==> config.mk <==
export PLATFORM = ihp-sg13g2
export DESIGN_NAME = uart_rx_frame
export DESIGN_NICKNAME = d
export VERILOG_FILES = /design/src/rtl/uart_rx_frame.sv
export SDC_FILE = /design/constraint.sdc
export NUM_CORES = 1
export LEC_CHECK = 0
export BUFFER_PORTS_ARGS = -buffer_cell sg13g2_buf_4
export CAP_MARGIN = 30
export CORE_MARGIN = 30
export CORE_UTILIZATION = 62
export CTS_CLUSTER_DIAMETER = 150
export DETAILED_ROUTE_END_ITERATION = 16
export HOLD_SLACK_MARGIN = 0.06
export PLACE_DENSITY = 0.84
export REMOVE_ABC_BUFFERS = 1
export SETUP_SLACK_MARGIN = 0.05
export SYNTH_ARGS = -nofsm -noshare
export SYNTH_HDL_FRONTEND = slang
export SYNTH_SLANG_ARGS = --single-unit
export TNS_END_PERCENT = 50
==> constraint.sdc <==
create_clock -name CLK -period 2.2 [get_ports CLK]
set_clock_uncertainty 0.2 [all_clocks]
set_input_delay 0.11 -clock CLK [delete_from_list [all_inputs] [get_ports CLK]]
set_output_delay 0.11 -clock CLK [all_outputs]
set_load 0.01 [all_outputs]
==> src/rtl/uart_rx_frame.sv <==
`default_nettype none
// ============================================================================
// Module   : uart_rx_frame
// Purpose  : UART receive frame engine. Oversamples the serial line,
//            qualifies the start bit, recovers DATA_WIDTH data bits LSB-first,
//            checks an optional parity bit and one stop bit, then presents the
//            received word with a one-cycle valid strobe.
// Ports    : CLK        system clock
//            RST        asynchronous active-low reset
//            rx_en      oversample tick enable (all counting gated by it)
//            RX_IN      serial line, asynchronous, idle high
//            PAR_EN     parity bit present (latched at start detection)
//            PAR_TYP    0 = even, 1 = odd parity (latched at start detection)
//            P_DATA     last good received word
//            Data_Valid one-cycle pulse when P_DATA is updated
//            Par_Err    one-cycle pulse on parity mismatch
//            Stp_Err    one-cycle pulse when the stop bit samples 0
// Revision : 1.0  initial release
// ============================================================================
module uart_rx_frame #(
    parameter int DATA_WIDTH = 8,
    parameter int OVERSAMPLE = 8
) (
    input  logic                  CLK,
    input  logic                  RST,
    input  logic                  rx_en,
    input  logic                  RX_IN,
    input  logic                  PAR_EN,
    input  logic                  PAR_TYP,
    output logic [DATA_WIDTH-1:0] P_DATA,
    output logic                  Data_Valid,
    output logic                  Par_Err,
    output logic                  Stp_Err
);

    localparam int EDGE_W = $clog2(OVERSAMPLE);
    localparam int BIT_W  = (DATA_WIDTH > 1) ? $clog2(DATA_WIDTH) : 1;

    localparam logic [EDGE_W-1:0] EDGE_LAST = EDGE_W'(OVERSAMPLE - 1);
    localparam logic [EDGE_W-1:0] SMP_LO    = EDGE_W'(OVERSAMPLE / 2 - 1);
    localparam logic [EDGE_W-1:0] SMP_MID   = EDGE_W'(OVERSAMPLE / 2);
    localparam logic [EDGE_W-1:0] SMP_HI    = EDGE_W'(OVERSAMPLE / 2 + 1);
    localparam logic [BIT_W-1:0]  BIT_LAST  = BIT_W'(DATA_WIDTH - 1);

    typedef enum logic [2:0] {
        IDLE   = 3'd0,
        START  = 3'd1,
        DATA   = 3'd2,
        PARITY = 3'd3,
        STOP   = 3'd4
    } state_t;

    state_t                state, state_n;
    logic                  sync_q, rx_s;
    logic [EDGE_W-1:0]     edge_cnt, edge_n;
    logic [BIT_W-1:0]      bit_cnt, bit_n;
    logic [DATA_WIDTH-1:0] shift_reg, shift_n;
    logic                  samp_lo, samp_lo_n;
    logic                  samp_mid, samp_mid_n;
    logic                  par_bad, par_bad_n;
    logic                  par_en_lat, par_en_n;
    logic                  par_typ_lat, par_typ_n;
    logic                  eval;
    logic                  majority;
    logic                  at_wrap;
    logic                  at_smp;
    logic                  stop_fail;
    logic                  par_fail;
    logic                  frame_ok;

    // The third vote is the live synchronized line on the sample-point tick.
    assign majority = (samp_lo & samp_mid) | (samp_lo & rx_s) | (samp_mid & rx_s);
    assign at_wrap  = (edge_cnt == EDGE_LAST);
    assign at_smp   = (edge_cnt == SMP_HI);

    assign stop_fail = eval & ~majority;
    assign par_fail  = eval & par_en_lat & par_bad;
    assign frame_ok  = eval & ~stop_fail & ~par_fail;

    always_comb begin
        state_n    = state;
        edge_n     = edge_cnt;
        bit_n      = bit_cnt;
        shift_n    = shift_reg;
        samp_lo_n  = samp_lo;
        samp_mid_n = samp_mid;
        par_bad_n  = par_bad;
        par_en_n   = par_en_lat;
        par_typ_n  = par_typ_lat;
        eval       = 1'b0;

        if (rx_en) begin
            if (state == IDLE) begin
                if (!rx_s) begin
                    state_n   = START;
                    edge_n    = '0;
                    bit_n     = '0;
                    par_bad_n = 1'b0;
                    par_en_n  = PAR_EN;
                    par_typ_n = PAR_TYP;
                end
            end else begin
                edge_n = at_wrap ? '0 : edge_cnt + 1'b1;
                if (edge_cnt == SMP_LO) begin
                    samp_lo_n = rx_s;
                end
                if (edge_cnt == SMP_MID) begin
                    samp_mid_n = rx_s;
                end

                case (state)
                    START: begin
                        if (at_smp && majority) begin
                            // Start bit did not hold low: treat as a glitch.
                            state_n = IDLE;
                            edge_n  = '0;
                        end else if (at_wrap) begin
                            state_n = DATA;
                            bit_n   = '0;
                        end
                    end
                    DATA: begin
                        if (at_smp) begin
                            shift_n = DATA_WIDTH'({majority, shift_reg} >> 1);
                        end
                        if (at_wrap) begin
                            if (bit_cnt == BIT_LAST) begin
                                bit_n   = '0;
                                state_n = par_en_lat ? PARITY : STOP;
                            end else begin
                                bit_n = bit_cnt + 1'b1;
                            end
                        end
                    end
                    PARITY: begin
                        if (at_smp) begin
                            par_bad_n = majority ^ (^shift_reg) ^ par_typ_lat;
                        end
                        if (at_wrap) begin
                            state_n = STOP;
                        end
                    end
                    STOP: begin
                        // Leave on the sample point so a back-to-back start
                        // edge in the second half of the stop bit is caught.
                        if (at_smp) begin
                            eval    = 1'b1;
                            state_n = IDLE;
                            edge_n  = '0;
                            bit_n   = '0;
                        end
                    end
                    default: begin
                        state_n = IDLE;
                        edge_n  = '0;
                        bit_n   = '0;
                    end
                endcase
            end
        end
    end

    always_ff @(posedge CLK or negedge RST) begin
        if (!RST) begin
            sync_q      <= 1'b1;
            rx_s        <= 1'b1;
            state       <= IDLE;
            edge_cnt    <= '0;
            bit_cnt     <= '0;
            shift_reg   <= '0;
            samp_lo     <= 1'b0;
            samp_mid    <= 1'b0;
            par_bad     <= 1'b0;
            par_en_lat  <= 1'b0;
            par_typ_lat <= 1'b0;
            P_DATA      <= '0;
            Data_Valid  <= 1'b0;
            Par_Err     <= 1'b0;
            Stp_Err     <= 1'b0;
        end else begin
            sync_q      <= RX_IN;
            rx_s        <= sync_q;
            state       <= state_n;
            edge_cnt    <= edge_n;
            bit_cnt     <= bit_n;
            shift_reg   <= shift_n;
            samp_lo     <= samp_lo_n;
            samp_mid    <= samp_mid_n;
            par_bad     <= par_bad_n;
            par_en_lat  <= par_en_n;
            par_typ_lat <= par_typ_n;
            Data_Valid  <= frame_ok;
            Par_Err     <= par_fail;
            Stp_Err     <= stop_fail;
            if (frame_ok) begin
                P_DATA <= shift_reg;
            end
        end
    end

endmodule
`default_nettype wire
# Yosys cells after proc, flatten, opt, wreduce, memory -nomap -nowiden

Index checks and enable logic that the tools add are counted.

Equal/unequal tests: 18
Bitwise operators: 17
$add $sub $neg: 2
Muxes and demuxes: 30
Reductions and logical operators: 14

Operators by type and width:

| cell                                                                  | count |
|---|---|
| 3-bit 2-to-1 mux                                                      | 19 |
| 3-bit one-hot mux with 4 select lines                                 | 2 |
| 3-bit != test, second input constant                                  | 6 |
| 3-bit equality test, second input constant                            | 5 |
| 7-bit AND reduction                                                   | 2 |
| 3-bit by 2-bit equality test with 1-bit output, second input constant | 3 |
| 3-bit one-hot mux with 3 select lines                                 | 1 |
| 3-bit AND reduction                                                   | 3 |
| 1-bit AND                                                             | 8 |
| 1-bit 2-to-1 mux                                                      | 8 |
| 4-bit AND reduction                                                   | 2 |
| 8-bit XOR reduction                                                   | 1 |
| 3-bit by 1-bit adder with 3-bit output, second input constant         | 2 |
| 1-bit inverter                                                        | 5 |
| 2-bit != test, second input constant                                  | 2 |
| 4-bit != test, second input constant                                  | 1 |
| 2-bit nonzero test                                                    | 2 |
| 3-bit by 1-bit equality test with 1-bit output, second input constant | 1 |
| 3-bit zero test                                                       | 1 |
| 1-bit bitwise OR                                                      | 2 |
| 2-bit AND reduction                                                   | 1 |
| 2-bit OR reduction                                                    | 1 |
| 1-bit bitwise XOR                                                     | 2 |
| 1-bit logical AND                                                     | 1 |

Register bits after elaboration: 35

# Logic depth before layout (Yosys ltp)

Gate-level depths: netlist of the first run.

Word-level depth: 9
Depth in mapped cells: 6
Depth with buffers taken out: 5

# Least setup slack after synthesis of the first run

No wires, ideal clock.

Path kind: flip-flop to flip-flop
Start point: reg edge_cnt[1]
End point: reg state[0]
Stages on the path, launching flop included: 6
Library setup time: 123 ps
Data arrival time: 939 ps
Setup slack: 938 ps
Clock period less this slack: 1262 ps
Cell sequence: dfrbpq_1 -> nand3_1 -> o21ai_1 -> a21oi_1 -> nor3_2 -> mux2_2

Cells in the longest elaborated chain, start to end: 5
Elaborated cells between the ends (all ways): 11
Those cells by class: eq/ne: 6; mux: 3; reduce/logical: 2

Ends and longest elaborated chain:

| element                               | RTL line | source |
|---|---|---|
| start, declared                       | 55       | `logic [EDGE_W-1:0] edge_cnt, edge_n;` |
| start signal, assigned                | 184      | `edge_cnt <= edge_n;` |
| 3-bit equality test                   | 74       | `assign at_smp = (edge_cnt == SMP_HI);` |
| 1-bit logical AND                     | 113      | `if (at_smp && majority) begin` |
| 3-bit 2-to-1 mux                      | 113      |  |
| 3-bit one-hot mux with 4 select lines | 111      | `case (state)` |
| 3-bit 2-to-1 mux                      | 93       | `if (state == IDLE) begin` |
| end signal, assigned                  | 183      | `state <= state_n;` |
| end, declared                         | 53       | `state_t state, state_n;` |

Several ways; a longest one is shown, not always the timed one.
A chain may end at the register's enable or synchronous reset.

# Final worst setup path of the first run

Start point: reg state[0]
End point: reg par_typ_lat

Cells in the longest elaborated chain, start to end: 2

Ends and longest elaborated chain:

| element                       | RTL line | source |
|---|---|---|
| 3-bit zero test               | 93       |  |
| 3-bit AND reduction (no line) | --       |  |
| end signal, assigned          | 191      | `par_typ_lat <= par_typ_n;` |
| end, declared                 | 62       | `logic par_typ_lat, par_typ_n;` |

No other way between the ends.

==> qor.txt, run 1 <==
Outcome - completed
Syn. warnings - 1
Final setup viols - 0
Final HPWL DP - 3.725 mm
CTS tree - done
H-tree levels - 3
Vias in the first global route - 1281
Starting Density - 0.6577
Full die area - 0.01732 mm^2
Peak Freq - 572.0 MHz
Largest net degree at the start of global routing - 9
Worst-Margin Slew - 0.3790 ns
R2r worst-path depth - 5
Setup crit end kind - flop
Share of the synthesized area in the top cell type - 0.5394
GPL Wtd Cong - 0.4994
Hold path start - par_bad
Syn_area_per_cell - 19.74 um^2
# Taps - 0
Startpoint types - flop
Post-route ant nets - 0
Port bufs - 16
Worst Path Arrival - 1.65 ns
Clock Latency Late Sink - 0.22 ns
Footprint of the multi-input gates - 0.001279 mm^2
Reg clk slew, reported paths - 0.04 ns
First-pass GRT wire length - 8.100 mm
Synth-to-Final Area Change - 14.61%
Clock Sinks - 35
Final Hold Fails - 0
Clk root buf - buf_4
WHS Path Cells - 2
Setup TNS - 0 ns
Critical path peak fanout - 8
Iteration-0 DRC Markers - 187
Final Critical Period - 1.748 ns
Synth Register Bits - 35
TritonCTS buffer count - 9
Worst hold path endpoint - Par_Err
Filler cells - 177
Reg2reg setup slack - 0.45 ns
Critical path origin - state[0]
Register area share after synthesis - 0.5394
Avg WL per Cell - 24.87 um
Pwr dens - 497.4 mW/mm^2
Total gr overflow - 0
Residual DRC - 0
Initial DRT Pass Iterations - 4
Leading register cell type out of synthesis - dfrbpq_1
Area of the core - 0.004834 mm^2
WP data required - 2.10 ns
Layout cell share with drive strength beyond 1 - 0.1634
Die Y - 131.6 um
Area after DPL - 0.003355 mm^2
Clk buf depth - 2
All-Layer GR Usage - 0.04158
Final nets - 205
RSZ-0062 raised after global routing - no
Die X - 131.6 um
Mapped Area - 0.003179 mm^2
Max IR drop VDD - 2.601 mV
Mapped Cells - 161
RR Endpoint - par_typ_lat
# IOs - 17
Final instance area - 0.003643 mm^2
Leakage power - 103.2 nW
Cell taking the most area after synthesis - dfrbpq_1
Reg area - 0.001715 mm^2
Max-slew violation count - 0
Post-DR vias/cell - 6.406
# diodes - 0
Worst Hold Class - flop to flop
Total number of vias - 1294
Synth area leaders - dfrbpq_1 54%, mux2_1 11%, xnor2_1 4.1%
R2r startpoint - state[0]
Max_cap viols - 0
Pins over their fanout limit - 0
Initial antenna violation count - 0
Total Wirelength - 5.023 mm
Number of post-CTS setup repair buffers - 0
Fin crit share - 0.7947
Post-CTS Resized - 0
Kind of critical path - flop to flop
FP Rows - 18
Distinct cells, synth - 31
Slew headroom - 0.8488
-- synth_stat cells (3+ instances only) --
library cell,count
xnor2_1,9
nand3_1,7
nor3_1,6
nand4_1,3
nor4_1,3
nand2b_1,3
nand2_1,9
mux2_1,20
nor3_2,3
a21oi_1,12
dfrbpq_1,35
inv_1,7
o21ai_1,12
nor2_1,10
-- cells in the final DEF (no fill, tap or decap), types with 2 or more instances in the layout --
cell / netlist / routed
nor2_1: 10 / 10
nor4_1: 3 / 3
dlygate4sd3_1: 0 / 8
nand2_1: 9 / 9
nor3_2: 3 / 3
o21ai_1: 12 / 12
mux2_1: 20 / 20
inv_2: 2 / 2
a21oi_1: 12 / 12
xor2_1: 2 / 2
dfrbpq_1: 35 / 35
buf_1: 1 / 8
nand4_1: 3 / 3
xnor2_1: 9 / 9
nor2b_1: 2 / 2
nor3_1: 6 / 6
buf_4: 1 / 25
nand3_1: 7 / 7
nand2b_1: 3 / 3
and2_1: 2 / 2
inv_1: 7 / 12
-- area by class of cell --
class	instances	share of cell area
sequential	35	0.4706
multi-input combinational	111	0.3511
timing repair buffer	32	0.1155
clock buffer	9	0.03586
inverter	10	0.01942
clock inverter	5	0.007470
-- through the flow --
step             util  instances  power (mW)  setup slack [ns]  hold WS [ns]
3_5_place_dp   0.6941        180       1.479            0.7328      -0.01119
6_report       0.7538        202       1.812            0.4517        0.1014
4_1_cts        0.7538        202       1.814            0.4950        0.1021
5_1_grt        0.7538        202       1.901            0.3529        0.1130
2_1_floorplan       -        156       1.369            0.9131      -0.03916
3_3_place_gp   0.6941        180       1.458            0.7706      -0.01326
-- metal layers --
metal   track usage  up-vias  wire (um)
Metal1            -      665          -
Metal2       0.1034      557       2531
Metal3      0.06699       70       2184
Metal4            0        2        304
Metal5            0        -          3
-- kinds of logic (layout without fill, tap and decap cells) --
logic type,Yosys count,count (layout),share of synthesized area
multiplexers,21,21,0.1204
flip-flops,35,35,0.5394
XOR/XNOR,11,11,0.05023
AO/OA/AOI/OAI,26,26,0.07705
AND/OR/NAND/NOR,53,53,0.1547
buffers and inverters,15,56,0.05822
-- worst max path at each step --
stage	end	cells after the start
3_5_place_dp	bit_cnt[2]	6
3_3_place_gp	P_DATA[6]	6
4_1_cts	par_typ_lat	5
5_1_grt	par_typ_lat	5
6_report	par_typ_lat	5
2_1_floorplan	P_DATA[0]	4
-- critical path: stages (launching register included) --
cell	delay (ns)
dfrbpq_1	0.24
buf_1	0.17
nor3_1	0.24
and3_1	0.22
mux2_1	0.18
dlygate4sd3_1	0.39
-- where the power goes --
part           total [mW]  switching [mW]  internal [mW]
registers            1.07          0.0798          0.992
logic               0.438           0.233          0.206
clock network       0.302           0.146          0.156
total                1.81           0.458           1.35
-- timing repair --
| action | 4_1_cts | 5_1_grt |
|---|---|---|
| hold endpoints to repair | 17 | 0 |
| hold buffers | 8 | 0 |
| endpoints found under the setup margin | 0 | 0 |
No activity file was read; power rests on OpenSTA's default activity.
==> inputs of run 2 (changes only) <==
Settings changed: ABC_AREA from default to 1, CORE_UTILIZATION 62 to 52, PLACE_DENSITY 0.84 to 0.74.
Clock period 2.2 ns to 1.4 ns, I/O delays scaled along.
==> run 2 against run 1 <==
Effect of this change:
- core utilization decreased by 11 points
- first-iteration DRC count decreased by 43%
- die area increased by 9.8%
- largest cell class unchanged
- cell count increased by 24%
- sequential power increased by 80%
- critical endpoint is now edge_cnt[1]
- critical path type unchanged
- setup slack got worse by 0.39 ns
- sequential cell count unchanged
- critical path depth increased by 2
- cell area increased by 3.4%
- routed wire length increased by 5.1%
- count of clock-buffer cells in the layout unchanged
- fmax increased by 30%
==> qor.txt, run 2 <==
Initial antenna violation count - 0
Pwr dens - 913.4 mW/mm^2
Die X - 137.9 um
Inst Count DP - 223
FP Rows - 20
Final Hold Fails - 0
Leakage power - 152.4 nW
Hold path start - P_DATA[1]
Fin crit share - 0.9570
Largest net degree at the start of global routing - 9
All-Layer GR Usage - 0.03858
Area of the core - 0.005842 mm^2
Distinct cells, synth - 24
Critical path peak fanout - 4
Leading register cell type out of synthesis - dfrbpq_1
Outcome - completed
Iteration-0 DRC Markers - 106
Startpoint types - flop
RSZ-0062 raised after global routing - yes
Setup crit end kind - flop
Post-DR vias/cell - 5.796
Vias in the first global route - 1426
Kind of critical path - flop to flop
Top post-synthesis cells by count - 45 x nand2_1, 35 x dfrbpq_1, 30 x o21ai_1, 20 x inv_1, 12 x nor2_1
Residual DRC - 0
Most common cell in the netlist - nand2_1
R2r startpoint - edge_cnt[0]
Starting Density - 0.5398
Cell taking the most area after synthesis - dfrbpq_1
Share of the synthesized area in the top cell type - 0.5437
Final Critical Period - 1.340 ns
Critical path origin - edge_cnt[0]
Post-route ant nets - 0
Initial DRT Pass Iterations - 4
Mapped Area - 0.003153 mm^2
CTS tree - done
First-pass GRT wire length - 8.445 mm
Die Y - 137.9 um
Avg WL per Cell - 21.11 um
H-tree levels - 3
Synth area leaders - dfrbpq_1 54%, nand2_1 10%, o21ai_1 8.6%
Reg area - 0.001725 mm^2
Register area share after synthesis - 0.5437
Clk root buf - buf_4
WP data required - 1.31 ns
Port bufs - 16
Commonest non-fill, non-tap cell in the layout - nand2_1
Reg clk slew, reported paths - 0.04 ns
Clk buf depth - 2
Final setup viols - 0
Final HPWL DP - 3.888 mm
Metal3 wire len - 2.200 mm
Mapped Cells - 197
Synth Register Bits - 35
Total number of vias - 1449
DR WL Metal4 - 189 um
Worst-Margin Slew - 0.2395 ns
Peak Freq - 746.4 MHz
DRT Metal2 WL - 2.887 mm
Core Util, Final - 0.6450
# IOs - 17
Synth-to-Final Area Change - 19.51%
Max-slew violation count - 0
Worst Hold Class - flop to flop
# diodes - 0
Final nets - 253
Filler cells - 295
Clock Latency Late Sink - 0.23 ns
Total Wirelength - 5.277 mm
TritonCTS buffer count - 9
Finished Layout Cells - 250
Pins over their fanout limit - 0
GPL Wtd Cong - 0.5012
Slew headroom - 0.9045
# Taps - 0
Clock Sinks - 35
Syn_area_per_cell - 16.01 um^2
Footprint of the multi-input gates - 0.001268 mm^2
Full die area - 0.01901 mm^2
Syn. warnings - 1
Total gr overflow - 0
Layout cell share with drive strength beyond 1 - 0.2160
Worst Path Arrival - 1.25 ns
Most frequent cells in the layout - 42 x nand2_1, 30 x o21ai_1, 29 x dfrbpq_1, 25 x buf_4, 23 x inv_1
Max IR drop VDD - 5.354 mV
Max_cap viols - 0
-- run 2: cell types whose count changed after synthesis, moves of 4 or more --
cell     delta
a21oi_1     -6
inv_1      +13
nand2_1    +36
o21ai_1    +18
nand2_2     +4
mux2_1     -18
-- run 2: cells by family after synthesis --
family,Yosys count,share of synthesized area
XOR/XNOR,11,0.05063
flip-flops,35,0.5437
AO/OA/AOI/OAI,36,0.1036
AND/OR/NAND/NOR,87,0.2273
buffers and inverters,26,0.06329
multiplexers,2,0.01151
-- run 2: layout make-up --
class                           instances  area share
Clock buffer                            9     0.03467
Clock inverter                          5    0.007222
Inverter                               23     0.03563
Multi-Input combinational cell        136      0.3365
Sequential cell                        35      0.4579
Timing Repair Buffer                   42      0.1281
-- run 2: metrics by stage --
stage | cell area, um^2 | setup TNS [ns] | total power, mW | setup slack [ns] | hold WS [ns]
floorplan | 3084 | -0.1537 | 2.597 | -0.04705 | -0.07916
detailed placement | 3411 | 0 | 2.874 | 0.06167 | -0.01468
global placement | 3411 | 0 | 2.820 | 0.1119 | -0.01469
finish | 3769 | 0 | 3.442 | 0.06024 | 0.09200
CTS | 3685 | 0 | 3.373 | 0.05293 | 0.09769
global route | 3769 | -0.007225 | 3.643 | -0.007225 | 0.1123
-- run 2: worst max-delay path, cell delays in order, from the launching register on --
cell and delay, ns:
dfrbpq_2 0.21, nand3_1 0.17, buf_1 0.12, o21ai_1 0.13
buf_1 0.11, nand3b_1 0.10, nor2_1 0.12, nor3_1 0.07
-- run 2: final timing paths --
path	to	slack [ns]	depth (start not counted)
max	edge_cnt[1]	0.06	7
min	P_DATA[1]	0.09	2
max reg2reg	edge_cnt[1]	0.06	7
min reg2reg	P_DATA[1]	0.09	2
max in group asynchronous	par_bad	0.45	3
min in group asynchronous	edge_cnt[2]	0.24	2
-- run 2: timing repair --
| action | 4_1_cts | 5_1_grt |
|---|---|---|
| resized for setup | 2 | 15 |
| endpoints found under the hold margin | 15 | 0 |
| setup endpoints to repair | 6 | 18 |
| hold buffers | 6 | 0 |
| setup buffers | 2 | 5 |
| pin swaps | 1 | 10 |
-- run 2: where the power goes --
part | internal (mW) | switching (mW)
Sequential | 1.77 | 0.166
Clock | 0.246 | 0.235
Combinational | 0.444 | 0.583
Total | 2.46 | 0.984
-- run 2: per-layer routing --
layer,global-route usage,share of wire
Metal5,0,0
Metal3,0.06037,0.42
Metal2,0.09820,0.55
Metal4,0,0.036
==> inputs of run 3 (changes only) <==
Settings changed: CORE_UTILIZATION 52 to 62, PLACE_DENSITY 0.74 to 0.84.
Clock period 1.4 ns to 1.57 ns, I/O delays scaled along.
==> run 3 against run 2 <==
Effect of this change:
- largest cell class unchanged
- critical endpoint is now bit_cnt[0]
- sequential power down 11%
- register-to-register slack improved by 0.11 ns
- first-iteration DRC count decreased by 42%
- hold slack better by 0.0029 ns
==> qor.txt, run 3 (synthesis gave the netlist of run 2 again) <==
Outcome - completed
Critical-path top delay cell - dfrbpq_1
Clock Sinks - 35
Seq pwr share - 0.571
Worst-Margin Slew - 0.2189 ns
First-pass GRT wire length - 8.452 mm
# Taps - 0
Largest stage delay on the critical path - 0.24 ns
Die Y - 131.3 um
Iteration-0 DRC Markers - 61
Kind of critical path - flop to flop
Max_cap viols - 0
Initial DRT Pass Iterations - 4
Filler cells - 205
Vias in the first global route - 1418
Comb power frac - 0.288
# diodes - 0
Clk root buf - buf_4
Layout cell share with drive strength beyond 1 - 0.1535
# IOs - 17
Final Critical Period - 1.402 ns
Finished Layout Cells - 241
Initial antenna violation count - 0
Commonest non-fill, non-tap cell in the layout - nand2_1
Port bufs - 16
Full die area - 0.01724 mm^2
Startpoint types - flop
Total Wirelength - 5.079 mm
Top cell by count, worst path - o21ai_1
Switching part of the total - 0.2860
Worst Path Arrival - 1.29 ns
Total gr overflow - 0
Max-slew violation count - 0
Total number of vias - 1427
Starting Density - 0.6524
Crit-path cells - nand3_1 > buf_1 > nand2_1 > o21ai_1 > nor3_1 > nand2_2 > o21ai_1
Synth-to-Final Area Change - 15.88%
Critical path's top delay family - simple AND/OR/NAND/NOR gates
Internal power - 2.147 mW
Clock Latency Late Sink - 0.22 ns
Pwr dens - 822.8 mW/mm^2
Pins over their fanout limit - 0
Setup TNS - 0 ns
Crit path buffers/inverters - 1
Avg WL per Cell - 21.07 um
Area of the core - 0.004834 mm^2
Max IR drop VDD - 14.90 mV
Leakage power - 100.4 nW
Residual DRC - 0
Final HPWL DP - 3.930 mm
Worst Hold Class - flop to flop
FP Rows - 18
TritonCTS buffer count - 9
Post-route ant nets - 0
Peak Freq - 713.1 MHz
WP data required - 1.46 ns
Post-DR vias/cell - 5.921
Reg clk slew, reported paths - 0.04 ns
Critical path peak fanout - 6
H-tree levels - 3
Slew headroom - 0.9127
RSZ-0062 raised after global routing - no
Final setup viols - 0
Clock Power Share - 0.141
Final nets - 244
Setup crit end kind - flop
Final Hold Fails - 0
Fin crit share - 0.8932
GPL Wtd Cong - 0.5007
Inst Count DP - 220
Largest net degree at the start of global routing - 9
Sw power - 0.8598 mW
Clk buf depth - 2
All-Layer GR Usage - 0.04298
Most frequent cells in the layout - 45 x nand2_1, 35 x dfrbpq_1, 30 x o21ai_1, 25 x inv_1, 25 x buf_4
CTS tree - done
Die X - 131.3 um
## run 3: changes by cell type in the layout (fill, tap and decap cells not counted), sizes merged
cell | before | now
buf | 45 | 36
## run 3: metrics by stage
step	utilization	total power [mW]	setup WS (ns)	cell area, um^2	hold slack [ns]
3_5_place_dp	0.7012	2.562	0.1729	3389	-0.01379
6_report	0.7560	3.007	0.1677	3654	0.09491
5_1_grt	0.7560	3.185	0.05594	3654	0.1118
3_3_place_gp	0.7012	2.504	0.2262	3389	-0.01427
2_1_floorplan	-	2.316	0.1229	3084	-0.07066
4_1_cts	0.7541	3.012	0.1675	3645	0.09572
## run 3: power by group through the flow
stage / Sequential, mW / Clock, mW / Combinational (mW)
floorplan: 1.70 / 0 / 0.618
global placement: 1.72 / 0 / 0.788
detailed placement: 1.73 / 0 / 0.832
CTS: 1.71 / 0.436 / 0.861
global route: 1.74 / 0.463 / 0.980
finish: 1.72 / 0.425 / 0.865
## run 3: tightest hold or removal path: stages, from the launching register on
cell and delay (ns):
dfrbpq_1 0.18, nand2_1 0.04, o21ai_1 0.04
## run 3: area by class of cell
type	instances	area (um^2)	area share
flip-flops and latches	35	1715	0.4692
multi-input cells	136	1239	0.3391
repair buffers	33	411.9	0.1127
clock buffers	9	130.6	0.03575
inverters	23	130.6	0.03575
clock inverters	5	27.22	0.007448
## run 3: worst paths after layout
kind | startpoint | endpoint | slack [ns] | depth (start not counted)
worst min register to register | P_DATA[7] | P_DATA[7] | 0.09 | 2
worst max-delay path | edge_cnt[0] | bit_cnt[0] | 0.17 | 7
worst max register to register | edge_cnt[0] | bit_cnt[0] | 0.17 | 7
min in group asynchronous | RST | shift_reg[2] | 0.23 | 2
max in group asynchronous | RST | Stp_Err | 0.64 | 3
worst min-delay path | P_DATA[7] | P_DATA[7] | 0.09 | 2
## run 3: per-layer routing
layer,GRT usage,vias up,routed length [um]
Metal1,-,751,-
Metal2,0.1096,633,2841
Metal3,0.06702,43,2062
Metal4,0,0,176
Metal5,0,-,0
## run 3: timing repair
action | in CTS | in global routing
endpoints found under the hold margin | 20 | 0
resized for setup | 0 | 0
setup endpoints to repair | 0 | 4
hold buffers | 6 | 0
setup buffers | 0 | 1
